==> config.mk <==
export PLATFORM = asap7
export DESIGN_NAME = ovo_svm_sequencer_flat
export DESIGN_NICKNAME = d
export VERILOG_FILES = /design/src/rtl/ovo_svm_pkg.sv /design/src/rtl/ovo_svm_sequencer_if.sv /design/src/rtl/svm_pair_eval.sv /design/src/rtl/ovo_svm_sequencer.sv /design/src/flat_wrapper.sv
export SDC_FILE = /design/constraint.sdc
export NUM_CORES = 1
export LEC_CHECK = 0
export BUFFER_PORTS_ARGS = -buffer_cell BUFx2_ASAP7_75t_R
export CORE_MARGIN = 1
export CORE_UTILIZATION = 38
export CORNER = TC
export CTS_BUF_LIST = BUFx8_ASAP7_75t_R
export CTS_CLUSTER_DIAMETER = 15
export DETAILED_ROUTE_END_ITERATION = 12
export GPL_TIMING_DRIVEN = 0
export PLACE_DENSITY = 0.66
export SETUP_SLACK_MARGIN = 40.0
export SLEW_MARGIN = 20
export SYNTH_ARGS = -nofsm -noshare
export SYNTH_HDL_FRONTEND = slang
export SYNTH_SLANG_ARGS = --single-unit
==> constraint.sdc <==
# times in ps, capacitances in fF
create_clock -name clk -period 1810 [get_ports clk]
set_clock_uncertainty 5 [all_clocks]
set_input_delay 271.5 -clock clk [delete_from_list [all_inputs] [get_ports clk]]
set_output_delay 271.5 -clock clk [all_outputs]
set_load 0.5 [all_outputs]
==> src/rtl/ovo_svm_pkg.sv <==
// Shared widths, pair-index lookup and per-dataset classifier constants
// for the one-vs-one SVM sequencer.
package ovo_svm_pkg;

  typedef enum logic [1:0] {IDLE, EVAL, ARGMAX, DONE} state_e;

  localparam int DS_DEMO     = 0;
  localparam int DS_BIAS_POS = 1;
  localparam int DS_BIAS_NEG = 2;
  localparam int DS_BIAS_ALT = 3;

  localparam int DEMO_B [3] = '{-10, 5, 0};

  // max(1, clog2(n)) so single-entry tables still get a 1-bit index
  function automatic int idx_w(input int n);
    return (n <= 2) ? 1 : $clog2(n);
  endfunction

  function automatic int n_pairs(input int n);
    return n * (n - 1) / 2;
  endfunction

  // Member 0 (i) or 1 (j) of pair k under lexicographic (i,j), i<j ordering
  function automatic int pair_member(input int n, input int k, input bit second);
    int idx;
    int res;
    idx = 0;
    res = 0;
    for (int i = 0; i < n - 1; i++) begin
      for (int j = i + 1; j < n; j++) begin
        if (idx == k) res = second ? j : i;
        idx++;
      end
    end
    return res;
  endfunction

  function automatic int weight_of(input int ds, input int k, input int f);
    if (ds != DS_DEMO) return 0;
    case (k)
      0:       return (f == 0 || f == 1) ? 1 : 0;
      1:       return (f == 2) ? -3 : ((f == 20) ? 2 : 0);
      2:       return (f == 5) ? -128 : ((f == 6) ? 127 : 0);
      default: return 0;
    endcase
  endfunction

  function automatic int bias_of(input int ds, input int k);
    case (ds)
      DS_DEMO:     return (k < 3) ? DEMO_B[k] : 0;
      DS_BIAS_POS: return 1;
      DS_BIAS_NEG: return -1;
      DS_BIAS_ALT: return (k % 2 == 0) ? 1 : -1;
      default:     return 0;
    endcase
  endfunction

endpackage

==> src/rtl/ovo_svm_sequencer_if.sv <==
// Feature-in / class-out handshake bundle of the OvO SVM sequencer.
interface ovo_svm_sequencer_if
  import ovo_svm_pkg::*;
#(
  parameter int N_CLASSES  = 3,
  parameter int N_FEATURES = 21,
  parameter int INPUT_W    = 4
) ();
  localparam int CLS_W = idx_w(N_CLASSES);

  logic [N_FEATURES*INPUT_W-1:0] in;
  logic                          in_valid;
  logic                          in_ready;
  logic                          out_valid;
  logic                          out_ready;
  logic [CLS_W-1:0]              w_class;

  modport master (output in, in_valid, out_ready, input in_ready, out_valid, w_class);
  modport slave  (input in, in_valid, out_ready, output in_ready, out_valid, w_class);
endinterface

==> src/rtl/svm_pair_eval.sv <==
// Combinational dot product plus bias for one pairwise classifier;
// decision is 1 when the score is non-negative.
module svm_pair_eval #(
  parameter int N_FEATURES = 21,
  parameter int INPUT_W    = 4,
  parameter int WEIGHT_W   = 8,
  parameter int BIAS_W     = 12
) (
  input  logic [N_FEATURES*INPUT_W-1:0]  features,
  input  logic [N_FEATURES*WEIGHT_W-1:0] weights,
  input  logic signed [BIAS_W-1:0]       bias,
  output logic                           decision
);
  localparam int ACC_W = INPUT_W + WEIGHT_W + $clog2(N_FEATURES) + 2;

  logic signed [ACC_W-1:0] acc;
  logic signed [ACC_W-1:0] w_ext;
  logic signed [ACC_W-1:0] x_ext;

  always_comb begin
    acc   = ACC_W'(bias);
    w_ext = '0;
    x_ext = '0;
    for (int f = 0; f < N_FEATURES; f++) begin
      w_ext = ACC_W'($signed(weights[f*WEIGHT_W +: WEIGHT_W]));
      // features are unsigned: zero-extend before the signed multiply
      x_ext = ACC_W'(features[f*INPUT_W +: INPUT_W]);
      acc   = acc + w_ext * x_ext;
    end
  end

  assign decision = ~acc[ACC_W-1];
endmodule

==> src/rtl/ovo_svm_sequencer.sv <==
// One-vs-one SVM classifier: evaluates all class pairs one per cycle on a
// shared evaluator, tallies votes and reports the argmax class.
//
// state  | meaning
// IDLE   | waiting for a feature vector (in_ready high)
// EVAL   | scoring pair k, voting, advancing k
// ARGMAX | registering the class with the most votes
// DONE   | result valid, held until out_ready
module ovo_svm_sequencer
  import ovo_svm_pkg::*;
#(
  parameter int N_CLASSES  = 3,
  parameter int N_FEATURES = 21,
  parameter int INPUT_W    = 4,
  parameter int WEIGHT_W   = 8,
  parameter int BIAS_W     = 12,
  parameter int DATASET    = DS_DEMO
) (
  input logic               clk,
  input logic               rst_n,
  ovo_svm_sequencer_if.slave bus
);
  localparam int P      = n_pairs(N_CLASSES);
  localparam int CLS_W  = idx_w(N_CLASSES);
  localparam int VOTE_W = $clog2(N_CLASSES);
  localparam int K_W    = idx_w(P);

  function automatic logic [N_FEATURES*WEIGHT_W-1:0] weight_row(input int k);
    logic [N_FEATURES*WEIGHT_W-1:0] row;
    row = '0;
    for (int f = 0; f < N_FEATURES; f++)
      row[f*WEIGHT_W +: WEIGHT_W] = WEIGHT_W'(weight_of(DATASET, k, f));
    return row;
  endfunction

  logic [N_FEATURES*WEIGHT_W-1:0] w_rom [P];
  logic signed [BIAS_W-1:0]       b_rom [P];
  logic [CLS_W-1:0]               pair_i_tab [P];
  logic [CLS_W-1:0]               pair_j_tab [P];

  for (genvar g = 0; g < P; g++) begin : g_rom
    assign w_rom[g]      = weight_row(g);
    assign b_rom[g]      = BIAS_W'(bias_of(DATASET, g));
    assign pair_i_tab[g] = CLS_W'(pair_member(N_CLASSES, g, 1'b0));
    assign pair_j_tab[g] = CLS_W'(pair_member(N_CLASSES, g, 1'b1));
  end

  state_e                        state_q, state_d;
  logic [K_W-1:0]                k_q, k_d;
  logic [VOTE_W-1:0]             vote_q [N_CLASSES];
  logic [VOTE_W-1:0]             vote_d [N_CLASSES];
  logic [CLS_W-1:0]              w_class_q, w_class_d;
  logic [N_FEATURES*INPUT_W-1:0] feat_q, feat_d;
  logic [CLS_W-1:0]              best;
  logic                          decision;

  svm_pair_eval #(
    .N_FEATURES (N_FEATURES),
    .INPUT_W    (INPUT_W),
    .WEIGHT_W   (WEIGHT_W),
    .BIAS_W     (BIAS_W)
  ) u_eval (
    .features (feat_q),
    .weights  (w_rom[k_q]),
    .bias     (b_rom[k_q]),
    .decision (decision)
  );

  always_comb begin
    state_d   = state_q;
    k_d       = k_q;
    vote_d    = vote_q;
    w_class_d = w_class_q;
    feat_d    = feat_q;
    best      = '0;
    case (state_q)
      IDLE: begin
        if (bus.in_valid) begin
          feat_d  = bus.in;
          vote_d  = '{default: '0};
          k_d     = '0;
          state_d = EVAL;
        end
      end
      EVAL: begin
        if (decision) vote_d[pair_i_tab[k_q]] = vote_q[pair_i_tab[k_q]] + 1'b1;
        else          vote_d[pair_j_tab[k_q]] = vote_q[pair_j_tab[k_q]] + 1'b1;
        if (k_q == K_W'(P - 1)) begin
          k_d     = '0;
          state_d = ARGMAX;
        end else begin
          k_d = k_q + 1'b1;
        end
      end
      ARGMAX: begin
        // strict compare keeps the lowest index on ties
        for (int c = 1; c < N_CLASSES; c++)
          if (vote_q[c] > vote_q[best]) best = CLS_W'(c);
        w_class_d = best;
        state_d   = DONE;
      end
      DONE: begin
        if (bus.out_ready) state_d = IDLE;
      end
      default: state_d = IDLE;
    endcase
  end

  always_ff @(posedge clk or negedge rst_n) begin
    if (!rst_n) begin
      state_q   <= IDLE;
      k_q       <= '0;
      vote_q    <= '{default: '0};
      w_class_q <= '0;
    end else begin
      state_q   <= state_d;
      k_q       <= k_d;
      vote_q    <= vote_d;
      w_class_q <= w_class_d;
    end
  end

  // Feature latch carries no reset; it is only read after an accept
  always_ff @(posedge clk) begin
    feat_q <= feat_d;
  end

  assign bus.in_ready  = (state_q == IDLE);
  assign bus.out_valid = (state_q == DONE);
  assign bus.w_class   = w_class_q;
endmodule

==> src/flat_wrapper.sv <==
// flat-port wrapper written by rule: the top's interface ports become plain ports
module ovo_svm_sequencer_flat import ovo_svm_pkg::*;
#(
  parameter int N_CLASSES  = 3,
  parameter int N_FEATURES = 21,
  parameter int INPUT_W    = 4,
  parameter int WEIGHT_W   = 8,
  parameter int BIAS_W     = 12,
  parameter int DATASET    = DS_DEMO
)
  (clk, rst_n, bus_in, bus_in_valid, bus_out_ready, bus_in_ready, bus_out_valid, bus_w_class);
  ovo_svm_sequencer_if #(.N_CLASSES(N_CLASSES), .N_FEATURES(N_FEATURES), .INPUT_W(INPUT_W)) bus_i ();
  input logic clk;
  input logic rst_n;
  input wire logic [$bits(bus_i.in)-1:0] bus_in;
  input wire logic [$bits(bus_i.in_valid)-1:0] bus_in_valid;
  input wire logic [$bits(bus_i.out_ready)-1:0] bus_out_ready;
  output wire logic [$bits(bus_i.in_ready)-1:0] bus_in_ready;
  output wire logic [$bits(bus_i.out_valid)-1:0] bus_out_valid;
  output wire logic [$bits(bus_i.w_class)-1:0] bus_w_class;
  assign bus_i.in = bus_in;
  assign bus_i.in_valid = bus_in_valid;
  assign bus_i.out_ready = bus_out_ready;
  assign bus_in_ready = bus_i.in_ready;
  assign bus_out_valid = bus_i.out_valid;
  assign bus_w_class = bus_i.w_class;
  ovo_svm_sequencer #(.N_CLASSES(N_CLASSES), .N_FEATURES(N_FEATURES), .INPUT_W(INPUT_W), .WEIGHT_W(WEIGHT_W), .BIAS_W(BIAS_W), .DATASET(DATASET)) u_core (.clk(clk), .rst_n(rst_n), .bus(bus_i));
endmodule
==> run metrics, run 1 <==
status complete, no violations; worst slew pin tran 85.8 ps; filler cell count 551; WL/cell 1.69 microns; ant diodes 0; Core Rows 37; CP Buf/Inv Count 6; Syn Std Cell Area 40.3 sq um; worst-skew pair later-pin latency 48 ps; vias in the first global route 2857; Top delay family on crit path simple AND/OR/NAND/NOR gates; Die Width 12.3 microns; Primary FF master, synth DFFHQNx1; final setup violation count 0; CTS Sinks 36; Core ar. 102 sq um; Syn Inst Count 324; # hold bufs at CTS 0; flops & latches, synth 36; share of cells above drive strength 1 34.5%; Final Hold Fails 0; Min-Delay Path Class reg2reg; Die H 12.3 microns; Final TNS setup 0 ps; fin crit share 42.7%; Syn. warnings 1; placer congestion estimate 0.544; Final nets 466; post-route antenna net violation count 0; WS Path Type reg2reg; number of setup buffers added after CTS 0; critical-path maximum fanout 10; CTS max path bufs 2; startpoint types register; Max stage delay cell, worst path FAx1; post-synthesis sequential area ratio 28.7%; Initial DRT Pass Iterations 3; register area 11.5 sq um; gr usage total 6.44%; clock period minus worst slack 772 ps; worst endpoint required time 1837 ps; Via density 6.53; Fmax 1290 MHz; worst hold slack 51.2 ps; worst setup margin 1038 ps; Slew Limit Fails 0; Initial Util 39.3%; die area 151 sq um; CTS tree done; Initial DRC Count 65; worst-path cell chain BUFx3, INVx2, BUFx3, NAND2x1, OAI22x1, FAx1, INVx1, AND5x1, AOI211x1, XOR2x2, XOR2x1, INVx1, OR2x2, FAx1, OA211x2, NAND2x1, NOR3x1, AND4x1, AO221x1, BUFx6f, NOR3x1, OR3x1, AO32x1; Setup Slack @ Placement 1043 ps; Root Buffer BUFx8; post-cts resize count 0; DRC viols 0; synthesis-to-layout area growth 14.7%; final WL 755 microns; vias 2924; critical path capture point type register; number of max-cap violations 0; syn avg cell area 0.124 sq um; Port Buffers 31; most frequent cells in the layout 48 x BUFx2, 34 x AO21x1, 32 x NOR2x1; H-tree lvl count 2; grt total ovfl 0; pin count of the biggest net entering global routing 13; Async S/R FF share, synth 33.3%; TritonCTS Buffers 5; final core utilization 45.0%; RSZ-0062 raised after global routing false; Multi-input gate area 25.5 sq um; CTS clk-pin slew, worst paths 16 ps; Worst EP arrival 799 ps; CP peak stage delay 79 ps; global-route wire length before repair 1270 microns; Detailed Place HPWL 582 microns; count of different cell masters after synthesis 36; Slew HR 73.2%; most common cell after layout, fill and taps aside BUFx2; IO Count 92
worst reg2reg max path, stage delays in order (launching register included):
cell and delay, ps:
DFFASRHQNx1 55, BUFx3 31, INVx2 18, BUFx3 31, NAND2x1 45, OAI22x1 28, FAx1 79, INVx1 27
AND5x1 46, AOI211x1 14, XOR2x2 44, XOR2x1 24, INVx1 10, OR2x2 26, FAx1 44, OA211x2 41
NAND2x1 15, NOR3x1 17, AND4x1 20, AO221x1 34, BUFx6f 22, NOR3x1 29, OR3x1 25, AO32x1 26
cells by family (layout without fill, tap and decap cells):
family / after synthesis / count (layout) / synth area share, %
AND/OR/NAND/NOR: 120 / 120 / 28.0
AO/OA/AOI/OAI: 80 / 80 / 21.1
buffers and inverters: 52 / 91 / 7.90
flip-flops: 36 / 36 / 28.7
XOR/XNOR: 26 / 26 / 10.4
adder cells (fa/ha/maj): 9 / 9 / 3.84
other: 1 / 12 / 0.109
cell usage after synthesis, drive strengths merged (3+ instances only):
master | instances | area (sq um)
AND2 | 14 | 1.34
AND3 | 12 | 1.17
AND4 | 7 | 0.714
AO21 | 34 | 2.97
AO221 | 3 | 0.437
AO32 | 6 | 0.700
AOI21 | 7 | 0.816
BUF | 22 | 1.85
DFFASRHQN | 12 | 4.55
DFFHQN | 24 | 7.00
FA | 5 | 1.02
INV | 30 | 1.33
MAJ | 4 | 0.525
NAND2 | 22 | 1.92
NOR2 | 32 | 2.80
NOR3 | 3 | 0.481
OA21 | 10 | 1.02
OA211 | 8 | 0.933
OAI21 | 7 | 0.816
OAI22 | 3 | 0.437
OR2 | 6 | 0.525
OR3 | 13 | 1.15
OR4 | 8 | 0.816
XNOR2 | 14 | 2.25
XOR2 | 12 | 1.94
state kept, by name (all words and copies together) (netlist names):
signal / flops
u_core.bus.w_class: 2
u_core.k_q: 2
u_core.vote_q: 6
u_core.feat_q: 24
u_core.state_q: 2
path summary, 6_finish.rpt:
kind	startpoint	end	slack, ps	cells past startpoint
worst max-delay path	u_core.k_q[0]	u_core.vote_q[3]	1038	23
worst min-delay path	u_core.bus.w_class[0]	u_core.bus.w_class[0]	51	1
worst max register to register	u_core.k_q[0]	u_core.vote_q[3]	1038	23
worst min register to register	u_core.bus.w_class[0]	u_core.bus.w_class[0]	51	1
max in group asynchronous	rst_n	u_core.vote_q[1]	1564	1
min in group asynchronous	rst_n	u_core.bus.w_class[1]	220	1
routing by layer:
metal,vias up,global-route usage [%],wire (microns)
M3,113,13.1,372
M5,0,2.06,25
M7,-,0,0
M1,1174,-,-
M4,24,1.83,44
M6,0,0,0
M2,1613,14.3,313
final cells by class:
type	instances	area share, %
plain buffers	22	4.01
multi-input cells	235	55.2
well taps	74	4.67
clock buffers	5	1.89
repair buffers	31	4.89
flip-flops and latches	36	25.0
tie cells	12	1.14
clock inverters	3	0.316
inverters	30	2.87
stage by stage:
stage               cell area, sq um  cells
floorplan                       40.7    335
global placement                45.2    440
detailed placement              45.2    440
CTS                             46.2    448
global route                    46.2    448
finish                          46.2    448
Power of run 1 is left out: the tool's default activity adds up to more than one toggle a clock period on the data nets, which glitch-free logic cannot reach.
==> run 2, diff against run 1 <==
clock period = 720 ps   (was 1810 ps; I/O delays follow)
==> run 2 against run 1 <==
Flip-flop and latch count unchanged; via count increased by 2.8%; fmax increased by 13%; critical endpoint is now u_core.vote_q[2]; largest cell class unchanged; highest routed layer unchanged.
==> run metrics, run 2 (synthesized netlist as in run 1, its figures left out) <==
TritonCTS Buffers 5; worst slew pin tran 88.3 ps; Via density 6.52; worst setup margin 35.9 ps; Slew HR 72.4%; most common cell after layout, fill and taps aside BUFx2; r2r endpoint u_core.vote_q[2]; Initial DRC Count 64; CTS Sinks 36; Fmax 1460 MHz; Detailed Place HPWL 579 microns; status complete, no violations; RSZ-0062 raised after global routing true; worst hold slack 51.6 ps; Port Buffers 31; Root Buffer BUFx8; CTS clk-pin slew, worst paths 15 ps; clock period minus worst slack 684 ps; M3 Resource Use GR 13.5%; Core ar. 102 sq um; max FFs per register 24; IO Count 92; GR Util M4 1.78%; FF-to-FF setup slack 36 ps; RR Startpoint u_core.feat_q[9]; r2r worst-path depth 21; WL/cell 1.68 microns; largest registers u_core.feat_q x24, u_core.vote_q x6; synthesis-to-layout area growth 19.5%; startpoint types register; Core Rows 37; Min-Delay Path Class reg2reg; CTS max path bufs 2; Reg with most FFs u_core.feat_q; hold_sp u_core.bus.w_class[0]; Initial DRT Pass Iterations 3; H-tree lvl count 2; grt total ovfl 0; share of cells above drive strength 1 37.5%; M2 Resource Use GR 15.1%; pin count of the biggest net entering global routing 13; Die H 12.3 microns; most frequent cells in the layout 43 x BUFx2, 34 x AO21x1, 32 x NOR2x1; vias in the first global route 2998; number of max-cap violations 0; ant diodes 0; Multi-input gate area 25.8 sq um; worst endpoint required time 746 ps; Worst Hold Path EP u_core.bus.w_class[0]; gr usage total 6.70%; global-route wire length before repair 1320 microns; Final TNS setup 0 ps; critical path capture point type register; vias 3006; critical-path maximum fanout 6; Slew Limit Fails 0; die area 151 sq um; placer congestion estimate 0.545; Min-Delay Path Depth 1; # hold bufs at CTS 0; Crit. Startpoint u_core.feat_q[9]; Final Hold Fails 0; post-route antenna net violation count 0; Worst EP arrival 710 ps; WS Path Type reg2reg; Die Width 12.3 microns; Initial Util 39.3%; Top Usage Layer GRT M2; register area 11.5 sq um; CTS tree done; Final nets 479; worst-skew pair later-pin latency 48 ps; final WL 773 microns; filler cell count 554; fin crit share 95.0%; final core utilization 46.9%; final setup violation count 0; Setup Slack @ Placement -18.5 ps; DRC viols 0
-- run 2: worst max path at each step --
| stage | endpoint | cells past startpoint |
|---|---|---|
| floorplan | u_core.vote_q[2] | 21 |
| detailed placement | u_core.vote_q[3] | 22 |
| global placement | u_core.vote_q[3] | 22 |
| CTS | u_core.vote_q[2] | 22 |
| finish | u_core.vote_q[2] | 21 |
| global route | u_core.vote_q[2] | 22 |
-- run 2: timing repair --
action,in CTS,in global routing
gates resized for setup,8,0
pin swaps,18,12
setup endpoints to repair,6,4
setup buffers,11,2
-- run 2: per-layer routing --
metal	wire, microns	up-vias
M7	0	-
M6	0	0
M5	28	0
M4	54	27
M3	383	139
M2	307	1640
M1	-	1200
-- run 2: through the flow --
stage / cells / area (sq um)
after floorplan: 335 / 41.1
after global placement: 440 / 45.5
after detailed placement: 440 / 45.5
after CTS: 459 / 47.9
after global routing: 461 / 48.1
final: 461 / 48.1
-- run 2: layout make-up --
class,count,area share (%)
tie,12,1.09
timing repair buffer,44,7.06
buffer,22,4.55
clock inverter,2,0.182
sequential,36,24.0
inverter,30,2.82
tap,74,4.49
multi-input combinational,235,53.6
clock buffer,6,2.18
-- run 2: worst max-delay path: stages (launching register included) --
cell,delay [ps]
DFFHQNx1,53
BUFx6f,21
XNOR2x2,28
XNOR2x2,35
OAI22x1,17
FAx1,60
INVx1,21
AND5x1,42
AOI211x1,14
XOR2x2,42
AND2x4,21
XNOR2x2,37
FAx1,45
OA211x2,40
NAND2x1,15
NOR3x1,13
AND4x1,18
AO221x1,35
BUFx6f,24
XNOR2x2,30
AND4x1,31
AO21x1,17
Power of run 2 is left out for the same reason.
==> run 3, diff against run 2 <==
PLACE_DENSITY = 0.58   (was 0.66)
SYNTH_HIERARCHICAL = 1   (was not set)
SYNTH_MINIMUM_KEEP_SIZE = 0   (was not set)
==> run 3 against run 2 <==
The run now ends with negative setup slack unresolved; flip-flop and latch count up 60; fmax down 59%; worst setup slack lost 980 ps; non-clock buffer count increased by 257; global-route usage increased by 2.1 points; hold slack lost 19 ps; register-to-register slack worse by 980 ps; sequential share of layout area fell by 19 points; critical path type unchanged; critical endpoint is now u_core/vote_q[3].
==> run metrics, run 3 <==
Reg with most FFs u_core/feat_q; Port Buffers 91; CP Buf/Inv Count 13; number of max-cap violations 0; Max stage delay cell, worst path FAx1; top-count cell post-synth INVx1; largest registers u_core/feat_q x84, u_core/vote_q x6; max FFs per register 84; vias in the first global route 31757; Slew HR 39.8%; violations in the final reports negative setup slack; ant diodes 0; Synth area leaders FAx1 28%, XNOR2x2 13%, INVx1 12%, AND2x2 9.8%, DFFHQNx1 5.0%; Die Width 37.9 microns; die area 1440 sq um; Final nets 6103; Via density 5.75; # hold bufs at CTS 0; Fmax 602 MHz; critical-path maximum fanout 6; status finished, violations left; Top delay family on crit path adder cells; DR WL M4 473 microns; post-synthesis sequential area ratio 5.92%; global-route wire length before repair 16100 microns; Final Hold Fails 0; DRC viols 0; Die H 37.9 microns; design area 541 sq um; CTS tree done; RSZ-0062 raised after global routing true; grt total ovfl 0; worst endpoint required time 781 ps; Core Rows 132; pin count of the biggest net entering global routing 28; area leader, netlist FAx1; worst-skew pair later-pin latency 69 ps; Root Buffer BUFx8; flops & latches, synth 96; fin crit share 231%; CP peak stage delay 72 ps; WS Path Type reg2reg; CTS max path bufs 2; most frequent cells after synthesis 1339 x INVx1, 668 x FAx1, 549 x AND2x2; Initial DRC Count 746; CTS Sinks 96; post-route antenna net violation count 0; placer congestion estimate 0.606; H-tree lvl count 3; TritonCTS Buffers 9; Slew Limit Fails 0; IO Count 92; Primary FF master, synth DFFHQNx1; startpoint types register; gr usage total 8.77%; Async S/R FF share, synth 12.5%; synthesis-to-layout area growth 10.3%; Initial Util 38.4%; Detailed Place HPWL 9010 microns; DP Area 535 sq um; M2 Wirelength 4010 microns; M3 WL 5380 microns; Syn Inst Count 4590; count of different cell masters after synthesis 51; clock period minus worst slack 1661 ps; CTS clk-pin slew, worst paths 22 ps; syn avg cell area 0.107 sq um; final WL 10000 microns; share of cells above drive strength 1 30.2%; Min-Delay Path Class in2async; worst slew pin tran 193 ps; Worst EP arrival 1723 ps; WL/cell 1.77 microns; critical path capture point type register; most frequent cells in the layout 1337 x INVx1, 668 x FAx1, 610 x TIELOx1; final setup violation count 6; CP most frequent cell FAx1; worst setup margin -941 ps; Synth top area share 27.8%; Syn. warnings 34; vias 32664; Core ar. 1280 sq um; Syn Std Cell Area 491 sq um; Initial DRT Pass Iterations 4; most common cell after layout, fill and taps aside INVx1
run 3: cell types whose count changed after synthesis, sizes merged, moves of 98 or more:
cell,change
XNOR2,+377
FA,+663
NAND2,+254
AO21,+167
BUF,+178
XOR2,+98
INV,+1312
AND4,+105
NOR2,+113
AND2,+536
run 3: path summary, 6_finish.rpt:
path	from	to	slack (ps)	cells after the start
min	rst_n	u_core/state_q[0]	32	1
min in group clk	bus_in[34]	u_core/feat_q[34]	51	2
max in group asynchronous	rst_n	u_core/vote_q[3]	659	1
max reg2reg	u_core/k_q[1]	u_core/vote_q[3]	-941	51
max	u_core/k_q[1]	u_core/vote_q[3]	-941	51
min reg2reg	u_core/bus.w_class[1]	u_core/bus.w_class[1]	52	1
run 3: repair_timing:
action | in CTS | in global routing
pin swaps | 53 | 29
setup endpoints to repair | 6 | 6
gates resized for setup | 7 | 0
gates cloned | 3 | 0
hold endpoints to repair | 0 | 0
setup buffers | 29 | 3
run 3: cells by family after synthesis:
kind of cell / count (synthesis) / synth area share (%)
buf+inv: 1542 / 15.3
compound gates: 410 / 8.78
other cells: 2 / 0.0178
xor+xnor: 501 / 16.4
simple gates: 1293 / 23.7
flops: 96 / 5.92
fa+ha+maj: 746 / 29.9
run 3: layout make-up:
class	count	area (sq um)
timing repair buffer	123	9.43
clock buffer	9	1.57
buffer	200	17.1
multi-input combinational	2953	387
clock inverter	7	1.27
sequential	96	29.0
fill	7111	739
tie	622	27.2
tap	331	9.65
inverter	1342	58.9
run 3: routing by layer:
metal | track usage (%) | share of wire, %
M7 | 0 | 0
M6 | 0 | 0
M5 | 1.32 | 1.7
M4 | 1.14 | 4.7
M3 | 19.1 | 54
M2 | 20.8 | 40
run 3: through the flow:
step                      worst slack [ps]  hold WS (ps)  setup TNS, ps  utilization [%]  cells
after floorplan                       -868          50.2          -5162                -   5210
after global placement               -1038          52.4          -6186             41.8   5632
after detailed placement             -1047          53.2          -6239             41.8   5632
after CTS                             -927          21.7          -5516             42.3   5680
after global routing                 -1009          24.3          -6009             42.3   5683
final                                 -941          32.3          -5603             42.3   5683
Power of run 3 is left out for the same reason.
